`config.mk`:
```
export PLATFORM = asap7
export DESIGN_NAME = store_forward_responder_flat
export DESIGN_NICKNAME = d
export VERILOG_FILES = /design/src/rtl/store_forward_responder.sv /design/src/flat_wrapper.sv
export SDC_FILE = /design/constraint.sdc
export NUM_CORES = 1
export LEC_CHECK = 0
export BUFFER_PORTS_ARGS = -buffer_cell BUFx2_ASAP7_75t_R
export CAP_MARGIN = 20
export CELL_PAD_IN_SITES_DETAIL_PLACEMENT = 0
export CELL_PAD_IN_SITES_GLOBAL_PLACEMENT = 1
export CORE_MARGIN = 1.5
export CORE_UTILIZATION = 39
export CORNER = WC
export DETAILED_ROUTE_END_ITERATION = 10
export PLACE_DENSITY_LB_ADDON = 0.2
export SYNTH_ARGS = -nofsm -noshare
export SYNTH_HDL_FRONTEND = slang
export SYNTH_SLANG_ARGS = --single-unit
export TNS_END_PERCENT = 50
```
`constraint.sdc`:
```
# times in ps, capacitances in fF
create_clock -name clk -period 579 [get_ports clk]
set_input_delay 57.9 -clock clk [delete_from_list [all_inputs] [get_ports clk]]
set_output_delay 57.9 -clock clk [all_outputs]
set_load 1 [all_outputs]
```
`src/rtl/store_forward_responder.sv`:
```
// rtl/store_forward_responder.sv - returns a retired result to the load/store queue,
// either from the retire ports in flight or from the per-ID result buffer.

package taiga_config;
  localparam int MAX_IDS = 8;
endpackage

package taiga_types;
  import taiga_config::*;
  typedef logic [$clog2(MAX_IDS)-1:0] id_t;
endpackage

interface writeback_store_interface;
  import taiga_types::*;
  logic        waiting;
  id_t         id_needed;
  logic        ack;
  logic        id_done;
  logic [31:0] data;

  modport wb (input waiting, id_needed, ack, output id_done, data);
  modport ls (output waiting, id_needed, ack, input id_done, data);
endinterface

module store_forward_responder
  import taiga_config::*;
  import taiga_types::*;
#(
  parameter int NUM_RETIRE_PORTS = 2
) (
  input  logic                        clk,
  input  logic                        rst,
  input  logic                        gc_issue_flush,
  writeback_store_interface.wb        wb_store,
  input  logic                        id_alloc,
  input  id_t                         id_alloc_id,
  input  logic [NUM_RETIRE_PORTS-1:0] retire_valid,
  input  id_t                         retire_id   [NUM_RETIRE_PORTS],
  input  logic [31:0]                 retire_data [NUM_RETIRE_PORTS]
);

  typedef enum logic [1:0] {IDLE, WAIT, DONE} state_t;

  state_t      state;
  logic        id_done_r;
  logic [31:0] data_r;
  id_t         needed_id_r;
  logic [MAX_IDS-1:0] avail;
  logic [31:0] buffer [MAX_IDS];

  id_t         cmp_id;
  logic        hit;
  logic [31:0] hit_data;

  // Scan from the highest port down so the lowest matching index is the one left standing.
  always_comb begin
    cmp_id   = (state == WAIT) ? needed_id_r : wb_store.id_needed;
    hit      = 1'b0;
    hit_data = '0;
    for (int p = NUM_RETIRE_PORTS - 1; p >= 0; p--) begin
      if (retire_valid[p] && (retire_id[p] == cmp_id)) begin
        hit      = 1'b1;
        hit_data = retire_data[p];
      end
    end
  end

  always_ff @(posedge clk) begin
    for (int p = 0; p < NUM_RETIRE_PORTS; p++) begin
      if (retire_valid[p])
        buffer[retire_id[p]] <= retire_data[p];
    end
  end

  always_ff @(posedge clk) begin
    if (rst) begin
      state       <= IDLE;
      id_done_r   <= 1'b0;
      data_r      <= '0;
      needed_id_r <= '0;
      avail       <= '0;
    end else begin
      for (int p = 0; p < NUM_RETIRE_PORTS; p++) begin
        if (retire_valid[p])
          avail[retire_id[p]] <= 1'b1;
      end
      // Placed after the retire loop so a same-cycle allocation of the ID clears it.
      if (id_alloc)
        avail[id_alloc_id] <= 1'b0;

      if (gc_issue_flush) begin
        state     <= IDLE;
        id_done_r <= 1'b0;
      end else begin
        case (state)
          IDLE: begin
            if (wb_store.waiting) begin
              if (hit) begin
                data_r    <= hit_data;
                id_done_r <= 1'b1;
                state     <= DONE;
              end else if (avail[wb_store.id_needed]) begin
                data_r    <= buffer[wb_store.id_needed];
                id_done_r <= 1'b1;
                state     <= DONE;
              end else begin
                needed_id_r <= wb_store.id_needed;
                state       <= WAIT;
              end
            end
          end
          WAIT: begin
            if (hit) begin
              data_r    <= hit_data;
              id_done_r <= 1'b1;
              state     <= DONE;
            end
          end
          DONE: begin
            if (wb_store.ack) begin
              id_done_r <= 1'b0;
              state     <= IDLE;
            end
          end
          default: begin
            id_done_r <= 1'b0;
            state     <= IDLE;
          end
        endcase
      end
    end
  end

  assign wb_store.id_done = id_done_r;
  assign wb_store.data    = data_r;

endmodule

```
`src/flat_wrapper.sv`:
```
// flat-port wrapper written by rule: the top's interface ports become plain ports
module store_forward_responder_flat import taiga_config::*; import taiga_types::*;
#(
  parameter int NUM_RETIRE_PORTS = 2
)
  (clk, rst, gc_issue_flush, id_alloc, id_alloc_id, retire_valid, retire_id, retire_data, wb_store_waiting, wb_store_id_needed, wb_store_ack, wb_store_id_done, wb_store_data);
  writeback_store_interface wb_store_i ();
  input  logic clk;
  input  logic rst;
  input  logic gc_issue_flush;
  input  logic id_alloc;
  input  id_t id_alloc_id;
  input  logic [NUM_RETIRE_PORTS-1:0] retire_valid;
  input  id_t retire_id[NUM_RETIRE_PORTS];
  input  logic [31:0] retire_data[NUM_RETIRE_PORTS];
  input wire logic [$bits(wb_store_i.waiting)-1:0] wb_store_waiting;
  input wire logic [$bits(wb_store_i.id_needed)-1:0] wb_store_id_needed;
  input wire logic [$bits(wb_store_i.ack)-1:0] wb_store_ack;
  output wire logic [$bits(wb_store_i.id_done)-1:0] wb_store_id_done;
  output wire logic [$bits(wb_store_i.data)-1:0] wb_store_data;
  assign wb_store_i.waiting = wb_store_waiting;
  assign wb_store_i.id_needed = wb_store_id_needed;
  assign wb_store_i.ack = wb_store_ack;
  assign wb_store_id_done = wb_store_i.id_done;
  assign wb_store_data = wb_store_i.data;
  store_forward_responder #(.NUM_RETIRE_PORTS(NUM_RETIRE_PORTS)) u_core (.clk(clk), .rst(rst), .gc_issue_flush(gc_issue_flush), .wb_store(wb_store_i), .id_alloc(id_alloc), .id_alloc_id(id_alloc_id), .retire_valid(retire_valid), .retire_id(retire_id), .retire_data(retire_data));
endmodule
```
=== Yosys cells after proc, flatten, opt, wreduce, memory -nomap -nowiden ===
Memories as Yosys holds them, arrays and structs flattened.
Index checks and enable logic that the tools add are counted.

* Latch bits: 0
* Bits in read-only memories: 0
* Logic and storage cells: 79
* Register bits after elaboration: 46
* Memories kept: 1
* Bits of input ports: 84
* Bits in writable memories: 256

{| class="wikitable"
|+ Memories
! name !! depth !! width !! read ports !! clocked after memory_dff !! write ports !! RTL line !! source
|-
| u_core.buffer || 8 || 32 || 1 || 0 || 2 || store_forward_responder.sv:49 || <nowiki>logic [31:0] buffer [MAX_IDS];</nowiki>
|}

* Equal/unequal tests: 8
* Order comparisons: 7
* $mul: 0
* Bitwise gates (word level): 7
* Divide/modulo/power cells: 0
* Multiplexer cells: 39
* Reductions and logical operators: 12
* Add/sub/neg operators: 0
* Shift-type cells: 0

{| class="wikitable"
|+ Operator list
! cell !! count
|-
| 2-to-1 mux 32 bit || 6
|-
| one-hot mux 32 bit (2 select lines) || 1
|-
| 2-to-1 mux 8 bit || 5
|-
| less-than comparator 3 x 4 -> 1 bit (second input constant) || 4
|-
| OR 8 bit || 2
|-
| 2-to-1 mux 1 bit || 15
|-
| 2-to-1 mux 2 bit || 5
|-
| AND reduction 5 bit || 2
|-
| demux 1 bit (select 3 bit) || 3
|-
| >= comparator 3 x 1 -> 1 bit (second input constant) || 3
|-
| bitwise AND 8 bit || 1
|-
| NOT 8 bit || 1
|-
| equality test 3 bit || 2
|-
| one-hot mux 2 bit (3 select lines) || 1
|-
| logical AND 1 bit || 5
|-
| inequality test 2 bit (second input constant) || 2
|-
| AND reduction 4 bit || 1
|-
| binary-select mux 1 bit (select 3 bit) || 1
|-
| 2-to-1 mux 3 bit || 1
|-
| inequality test 3 x 1 -> 1 bit (second input constant) || 1
|-
| NOT 1 bit || 3
|-
| one-hot mux 1 bit (3 select lines) || 1
|-
| AND reduction 3 bit || 1
|-
| equality test 2 x 1 -> 1 bit (second input constant) || 1
|-
| other kinds (5) || 5
|}

=== Longest topological paths before layout ===
Gate-level depths: netlist of run 1.

* Depth after elaboration: 12
* Depth in mapped cells: 11
* Mapped depth without buffers: 7

=== Worst setup path before layout of run 1 ===
OpenSTA, ideal clock, no wires.

* Path kind: register -> register
* Start point: register u_core.state[0]
* End point: register u_core.data_r[10] (netlist: u_core.wb_store.data[10])
* Setup time: 26.8 ps
* Arrival: 510.5 ps
* Path slack: 41.6 ps
* Path buffers: 4
* Cell stages (with the launch flop): 12
* Clock period less this slack: 537.4 ps
* Cells stage by stage: DFFHQNx1 > BUFx12f > INVx5 > BUFx12f > AND4x1 > OR3x2 > OR4x1 > AO31x2 > BUFx3 > NAND2x1 > OA211x2 > BUFx6f

* Longest elaborated chain between the ends: 9
* Elaborated cells on any way between the ends: 20
* Classes of those cells: eq/ne: 6; mux: 9; reduce/logical: 5

{| class="wikitable"
|+ RTL lines
! element !! RTL line !! source
|-
| start: declaration || store_forward_responder.sv:44 || <nowiki>state_t state;</nowiki>
|-
| start signal: assignment || store_forward_responder.sv:77 || <nowiki>state <= IDLE;</nowiki>
|-
| start signal: assignment || store_forward_responder.sv:92 || <nowiki>state <= IDLE;</nowiki>
|-
| start signal: assignment || store_forward_responder.sv:101 || <nowiki>state <= DONE;</nowiki>
|-
| equality test 2 x 1 -> 1 bit || store_forward_responder.sv:57, store_forward_responder.sv:95 ||
|-
| 2-to-1 mux 3 bit || store_forward_responder.sv:57 || <nowiki>cmp_id = (state == WAIT) ? needed_id_r : wb_store.id_needed;</nowiki>
|-
| equality test 3 bit || store_forward_responder.sv:61 || <nowiki>if (retire_valid[p] && (retire_id[p] == cmp_id)) begin</nowiki>
|-
| logical AND 1 bit || store_forward_responder.sv:61 ||
|-
| 2-to-1 mux 32 bit / 2-to-1 mux 1 bit (equally long branches) (2 in a row) || store_forward_responder.sv:61 ||
|-
| 2-to-1 mux 32 bit || store_forward_responder.sv:98 || <nowiki>if (hit) begin</nowiki>
|-
| 2-to-1 mux 32 bit || store_forward_responder.sv:97 || <nowiki>if (wb_store.waiting) begin</nowiki>
|-
| one-hot mux 32 bit (2 select lines) || store_forward_responder.sv:95 || <nowiki>case (state)</nowiki>
|-
| end signal: assignment || store_forward_responder.sv:99 || <nowiki>data_r <= hit_data;</nowiki>
|-
| end signal: assignment || store_forward_responder.sv:103 || <nowiki>data_r <= buffer[wb_store.id_needed];</nowiki>
|-
| end signal: assignment || store_forward_responder.sv:114 || <nowiki>data_r <= hit_data;</nowiki>
|-
| end: declaration || store_forward_responder.sv:46 || <nowiki>logic [31:0] data_r;</nowiki>
|}

Parallel ways exist; a longest one is shown, timed or not. The select of a mux whose other input is x is not followed.
A chain may end at the register's enable or synchronous reset.

=== Worst setup path after layout of run 1 ===
* Start point: register u_core.state[0]
* End point: register u_core.data_r[18] (netlist: u_core.wb_store.data[18])

The elaborated chain is that of the path after synthesis.

==> results of run 1 <==
## worst paths after layout
check | start | to | slack [ps] | cells past startpoint
max | u_core.state[0] | u_core.wb_store.data[18] | 16 | 8
min | retire_data[37] | u_core.buffer[7][5] | 6 | 3
max reg2reg | u_core.state[0] | u_core.wb_store.data[18] | 16 | 8
min reg2reg | u_core.avail[0] | u_core.avail[0] | 109 | 3
## layout by cell type, fill, tap and decap left out, drive strengths merged
cell type	synthesis	final
OA211	173	173
NOR2	296	296
OA21	290	290
OR3	7	7
OR4	4	4
AO21	139	139
OR5	33	33
INV	193	194
AOI211	6	6
AOI221	1	1
DFFHQN	302	302
AOI21	1	1
NAND3	4	4
AO31	1	1
AO211	1	1
AND3	16	16
BUF	295	280
NAND2	147	147
AND2	13	13
AND4	8	8
XOR2	2	2
AO221	257	257
## report_power, final
part | internal, W | switching (W) | leakage (nW)
clock network | 0.000220 | 0.000182 | 167
registers | 0.000647 | 0.0000768 | 935
logic | 0.000305 | 0.000201 | 1840
total | 0.00117 | 0.000460 | 2940
## sequential cells by signal (all words and copies together) (netlist names)
register / flops
u_core.buffer: 256
u_core.wb_store.data: 32
u_core.wb_store.id_done: 1
u_core.state: 2
u_core.avail: 8
u_core.needed_id_r: 3
## cell type report
class / instances / area [um2]
Inverter: 193 / 8.54
Sequential cell: 302 / 88.1
Clock inverter: 1 / 0.0729
Tap cell: 243 / 7.09
Timing Repair Buffer: 246 / 19.9
Multi-Input combinational cell: 1399 / 149
Clock buffer: 34 / 7.95
Fill cell: 3491 / 408
## worst register-to-register path, stage delays in order, from the launching register on
cell and delay [ps]:
DFFHQNx2 124, INVx5 34, AO21x1 68, AOI21x1 39
BUFx6f 53, OR5x1 89, OA211x2 55, AO21x1 35
OA211x2 48
## repair_timing
action | CTS | global route
hold endpoints to repair | 266 | 4
setup endpoints to repair | 0 | 3
hold buffers | 48 | 2
setup buffers | 0 | 0
resized for setup | 0 | 1
## kinds of logic (layout without fill, tap and decap cells)
family                 Yosys count  after routing  share of synthesized area (%)
AND/OR/NAND/NOR                528            528                           17.6
AO/OA/AOI/OAI                  869            869                           37.4
XOR/XNOR                         2              2                          0.119
buffers and inverters          488            474                           12.3
flip-flops                     302            302                           32.5
## per-stage QoR
stage | utilization [%] | setup WS [ps]
after floorplan | - | 41.6
after global placement | 39.1 | 28.4
after detailed placement | 39.1 | 22.1
after CTS | 40.8 | 15.8
after global routing | 40.8 | 6.64
final | 40.8 | 16.5
## metal layers
layer	global-route usage [%]	share of wire, %	vias to the layer above
M7	0	0.036	-
M6	0	0	2
M5	1.70	2.7	2
M2	25.8	37	12047
M3	23.6	49	1855
M4	1.82	11	176
M1	-	-	7752
==> results_dict.tcl, run 1 <==
set metrics [dict create \
    crit_buf_inv 2 \
    clock-sinks 302 \
    routedWlPerCell_um 3.43 \
    grt_pass1_vias 19185 \
    synthTopCellsByArea "DFFHQNx1 33%, AO221x1 14%, OA21x2 11%" \
    slowest_stage "DFFHQNx2" \
    grt_setup_unrepaired "no" \
    critPathArrivalTime_ps 678 \
    ys_seq_area_share_pct 32.5 \
    root_buffer "BUFx8" \
    ys_warn_count 1 \
    cts.htree.levels 1 \
    finalInstanceArea_um2 281 \
    fin_crit_ps 563 \
    grt.overflow.total 0 \
    worstSetupEndpointType "register" \
    portBuffers 116 \
    fp-row-count 97 \
    synth-seq-cells 302 \
    hp-class "primary input to register" \
    via_per_inst 9.03 \
    worst_pin_slew_ps 282 \
    clkTransAtPathRegs_ps 27 \
    yosysMostFrequentCell "DFFHQNx1" \
    fmax_ghz 1.78 \
    clock_skew_ps 15.0 \
    clk_latency_ps 133 \
    vias 21834 \
    synthesis.area_um2 271 \
    start_util_pct 39.3 \
    critPathMaxStageDelay_ps 124 \
    status "completed" \
    drv_slew 0 \
    drt_iter0_drc 864 \
    fin_tns_setup_ps 0 \
    design.core.area_um2 689 \
    power_per_cell_area_mw_per_mm2 5820 \
    path_max_fanout 32 \
    synth_top_area_share_pct 32.5 \
    grt_max_degree 81 \
    crit_type "register to register" \
    dr.pass1.iters 7 \
    crit_chain "INVx5 > AO21x1 > AOI21x1 > BUFx6f > OR5x1 > OA211x2 > AO21x1 > OA211x2" \
    nNetsFinal 2246 \
    critPathTopFamily "compound AO/OA/AOI/OAI gates" \
    drive_above_1_share_pct 35.5 \
    dieArea_um2 861 \
    die_w_um 29.3 \
    cts_tree "done" \
    gp_congestion 0.559 \
    cellLeakagePower_nw 2940 \
    detail-route-antenna-nets 0 \
    synthTopCellsByCount "302 x DFFHQNx1, 296 x NOR2x1, 290 x OA21x2" \
    cts_buffers 20 \
    total_power_w 0.00163 \
    io_pins 117 \
    required_ps 695 \
    ys.flop_type "DFFHQNx1" \
    wl_m4_um 940 \
    place_inst 2333 \
    synth_area_leader_cell "DFFHQNx1" \
    cap_viol_max_count 0 \
    synthArstFlopShare_pct 0 \
    syn_avg_cell_area_um2 0.124 \
    syn_nets 2273 \
    hold_slack_ps 5.56 \
    grt_pass1_wl_um 11800 \
    placed_area_um2 269 \
    clk_path_buf_depth 3 \
    m2_length_um 3030 \
    syn_inst 2189 \
    max_slew_margin_pct 11.9 \
    startpoint_type "register" \
    hold_viol 0 \
    setup_violations 0 \
    instances_no_fill 2418 \
    dpl.hpwl_um 4850 \
    grt_usage_pct 11.0 \
    syn2layout_area_growth_pct 3.84 \
    diodes 0 \
    finalWirelength_um 8300 \
    ir_drop_v 0.00225 \
    drcViolationCount 0 \
    die_h_um 29.3 \
    ys_types 34 \
    route.m3.wl_um 4100 \
    period_share_pct 97.2 \
]
Note: power is estimated with default switching activity, not from simulation.
==> inputs of run 2 (changes only) <==
--- a/config.mk
+++ b/config.mk
@@ -10,7 +10,7 @@
 export CELL_PAD_IN_SITES_DETAIL_PLACEMENT = 0
 export CELL_PAD_IN_SITES_GLOBAL_PLACEMENT = 1
 export CORE_MARGIN = 1.5
-export CORE_UTILIZATION = 39
+export CORE_UTILIZATION = 45
 export CORNER = WC
 export DETAILED_ROUTE_END_ITERATION = 10
 export PLACE_DENSITY_LB_ADDON = 0.2
==> results_dict.tcl, run 2 (synthesized netlist as in run 1, its figures left out) <==
set metrics [dict create \
    cap_viol_max_count 0 \
    cts_tree "done" \
    drv_slew 0 \
    fp-row-count 90 \
    hp-class "primary input to register" \
    cts_buffers 20 \
    clock-sinks 302 \
    portBuffers 116 \
    drt_iter0_drc 956 \
    diodes 0 \
    power_per_cell_area_mw_per_mm2 5860 \
    dr.pass1.iters 5 \
    max_slew_margin_pct 21.2 \
    vias 21860 \
    hold_viol 0 \
    clk_path_buf_depth 3 \
    drcViolationCount 0 \
    io_pins 117 \
    cellLeakagePower_nw 2990 \
    cts.htree.levels 1 \
    routedWlPerCell_um 3.34 \
    path_max_fanout 12 \
    die_w_um 27.5 \
    fmax_ghz 1.77 \
    dpl.hpwl_um 4840 \
    critPathArrivalTime_ps 687 \
    root_buffer "BUFx8" \
    fin_crit_ps 565 \
    syn2layout_area_growth_pct 3.93 \
    startpoint_type "register" \
    hold_slack_ps 5.61 \
    dieArea_um2 757 \
    critPathMaxStageDelay_ps 124 \
    grt.overflow.total 0 \
    fin_tns_setup_ps 0 \
    clock_skew_ps 12.8 \
    grt_pass1_vias 19082 \
    ir_drop_v 0.00201 \
    clkTransAtPathRegs_ps 25 \
    design.core.area_um2 594 \
    nNetsFinal 2262 \
    worst_pin_slew_ps 252 \
    largest_reg_flops 256 \
    start_util_pct 45.5 \
    detail-route-antenna-nets 0 \
    status "completed" \
    crit_type "register to register" \
    required_ps 701 \
    die_h_um 27.5 \
    gp_congestion 0.569 \
    finalWirelength_um 7930 \
    post-route-util_pct 47.3 \
    grt_pass1_wl_um 11400 \
    via_per_inst 9.22 \
    setup_violations 0 \
    slowest_stage "DFFHQNx2" \
    period_share_pct 97.6 \
    worstSetupEndpointType "register" \
    drive_above_1_share_pct 36.0 \
    grt_usage_pct 11.9 \
    clk_latency_ps 131 \
    grt_setup_unrepaired "no" \
    crit_chain "INVx5 > AO21x1 > AOI21x1 > BUFx2 > OR5x2 > OA211x2 > AO21x1 > OA211x2" \
    grt_max_degree 66 \
    final_common_cell "DFFHQNx1" \
    final_cell_mix "301 x DFFHQNx1, 296 x NOR2x1, 290 x OA21x2" \
]
-- run 2: metal layers --
layer / global-route usage, % / wire length [um] / share of wire, % / vias to the layer above
M4: 2.51 / 1020 / 13 / 195
M1: - / - / - / 7785
M7: 0 / 0 / 0 / -
M6: 0 / 0 / 0 / 0
M3: 25.6 / 3930 / 50 / 1970
M2: 27.7 / 2770 / 35 / 11910
M5: 1.78 / 205 / 2.6 / 0
-- run 2: final cells by class --
type	instances	area [um2]
Clock inverter	4	0.539
Clock buffer	32	8.03
Timing Repair Buffer	262	21.5
Sequential cell	302	88.1
Tap cell	180	5.25
Inverter	193	8.54
Fill cell	3150	313
Multi-Input combinational cell	1399	149
-- run 2: critical path, delay by kind of cell (launching register included) --
family,cells,cell delay [ps]
buffers and inverters,2,92
AOI/OAI and AO/OA,5,249
and+or+nand+nor,1,87
DFF,1,124
-- run 2: metrics by stage --
step	total power, W	instance area, um2	setup slack (ps)	cells
finish	0.00165	281	14.2	2372
global route	0.00169	281	1.17	2372
CTS	0.00165	281	13.1	2372
detailed placement	0.00124	269	21.9	2286
global placement	0.00123	269	28.9	2286
floorplan	0.00118	271	41.6	2189
-- run 2: final timing paths --
check	start	endpoint	slack, ps	cells after the start
worst max-delay path	u_core.state[0]	u_core.wb_store.data[0]	14	8
worst min-delay path	retire_data[36]	u_core.buffer[6][4]	6	3
worst max register to register	u_core.state[0]	u_core.wb_store.data[0]	14	8
worst min register to register	u_core.avail[0]	u_core.avail[0]	109	3
-- run 2: power breakdown --
group	internal (W)	switching [W]	total, W
Sequential	0.000647	0.0000770	0.000724
Combinational	0.000306	0.000200	0.000509
Clock	0.000228	0.000186	0.000414
Total	0.00118	0.000464	0.00165
-- run 2: what timing repair did --
action	in CTS	in global routing
gates resized for setup	0	1
hold buffers	50	0
setup buffers	0	0
endpoints found under the setup margin	0	1
endpoints found under the hold margin	269	0
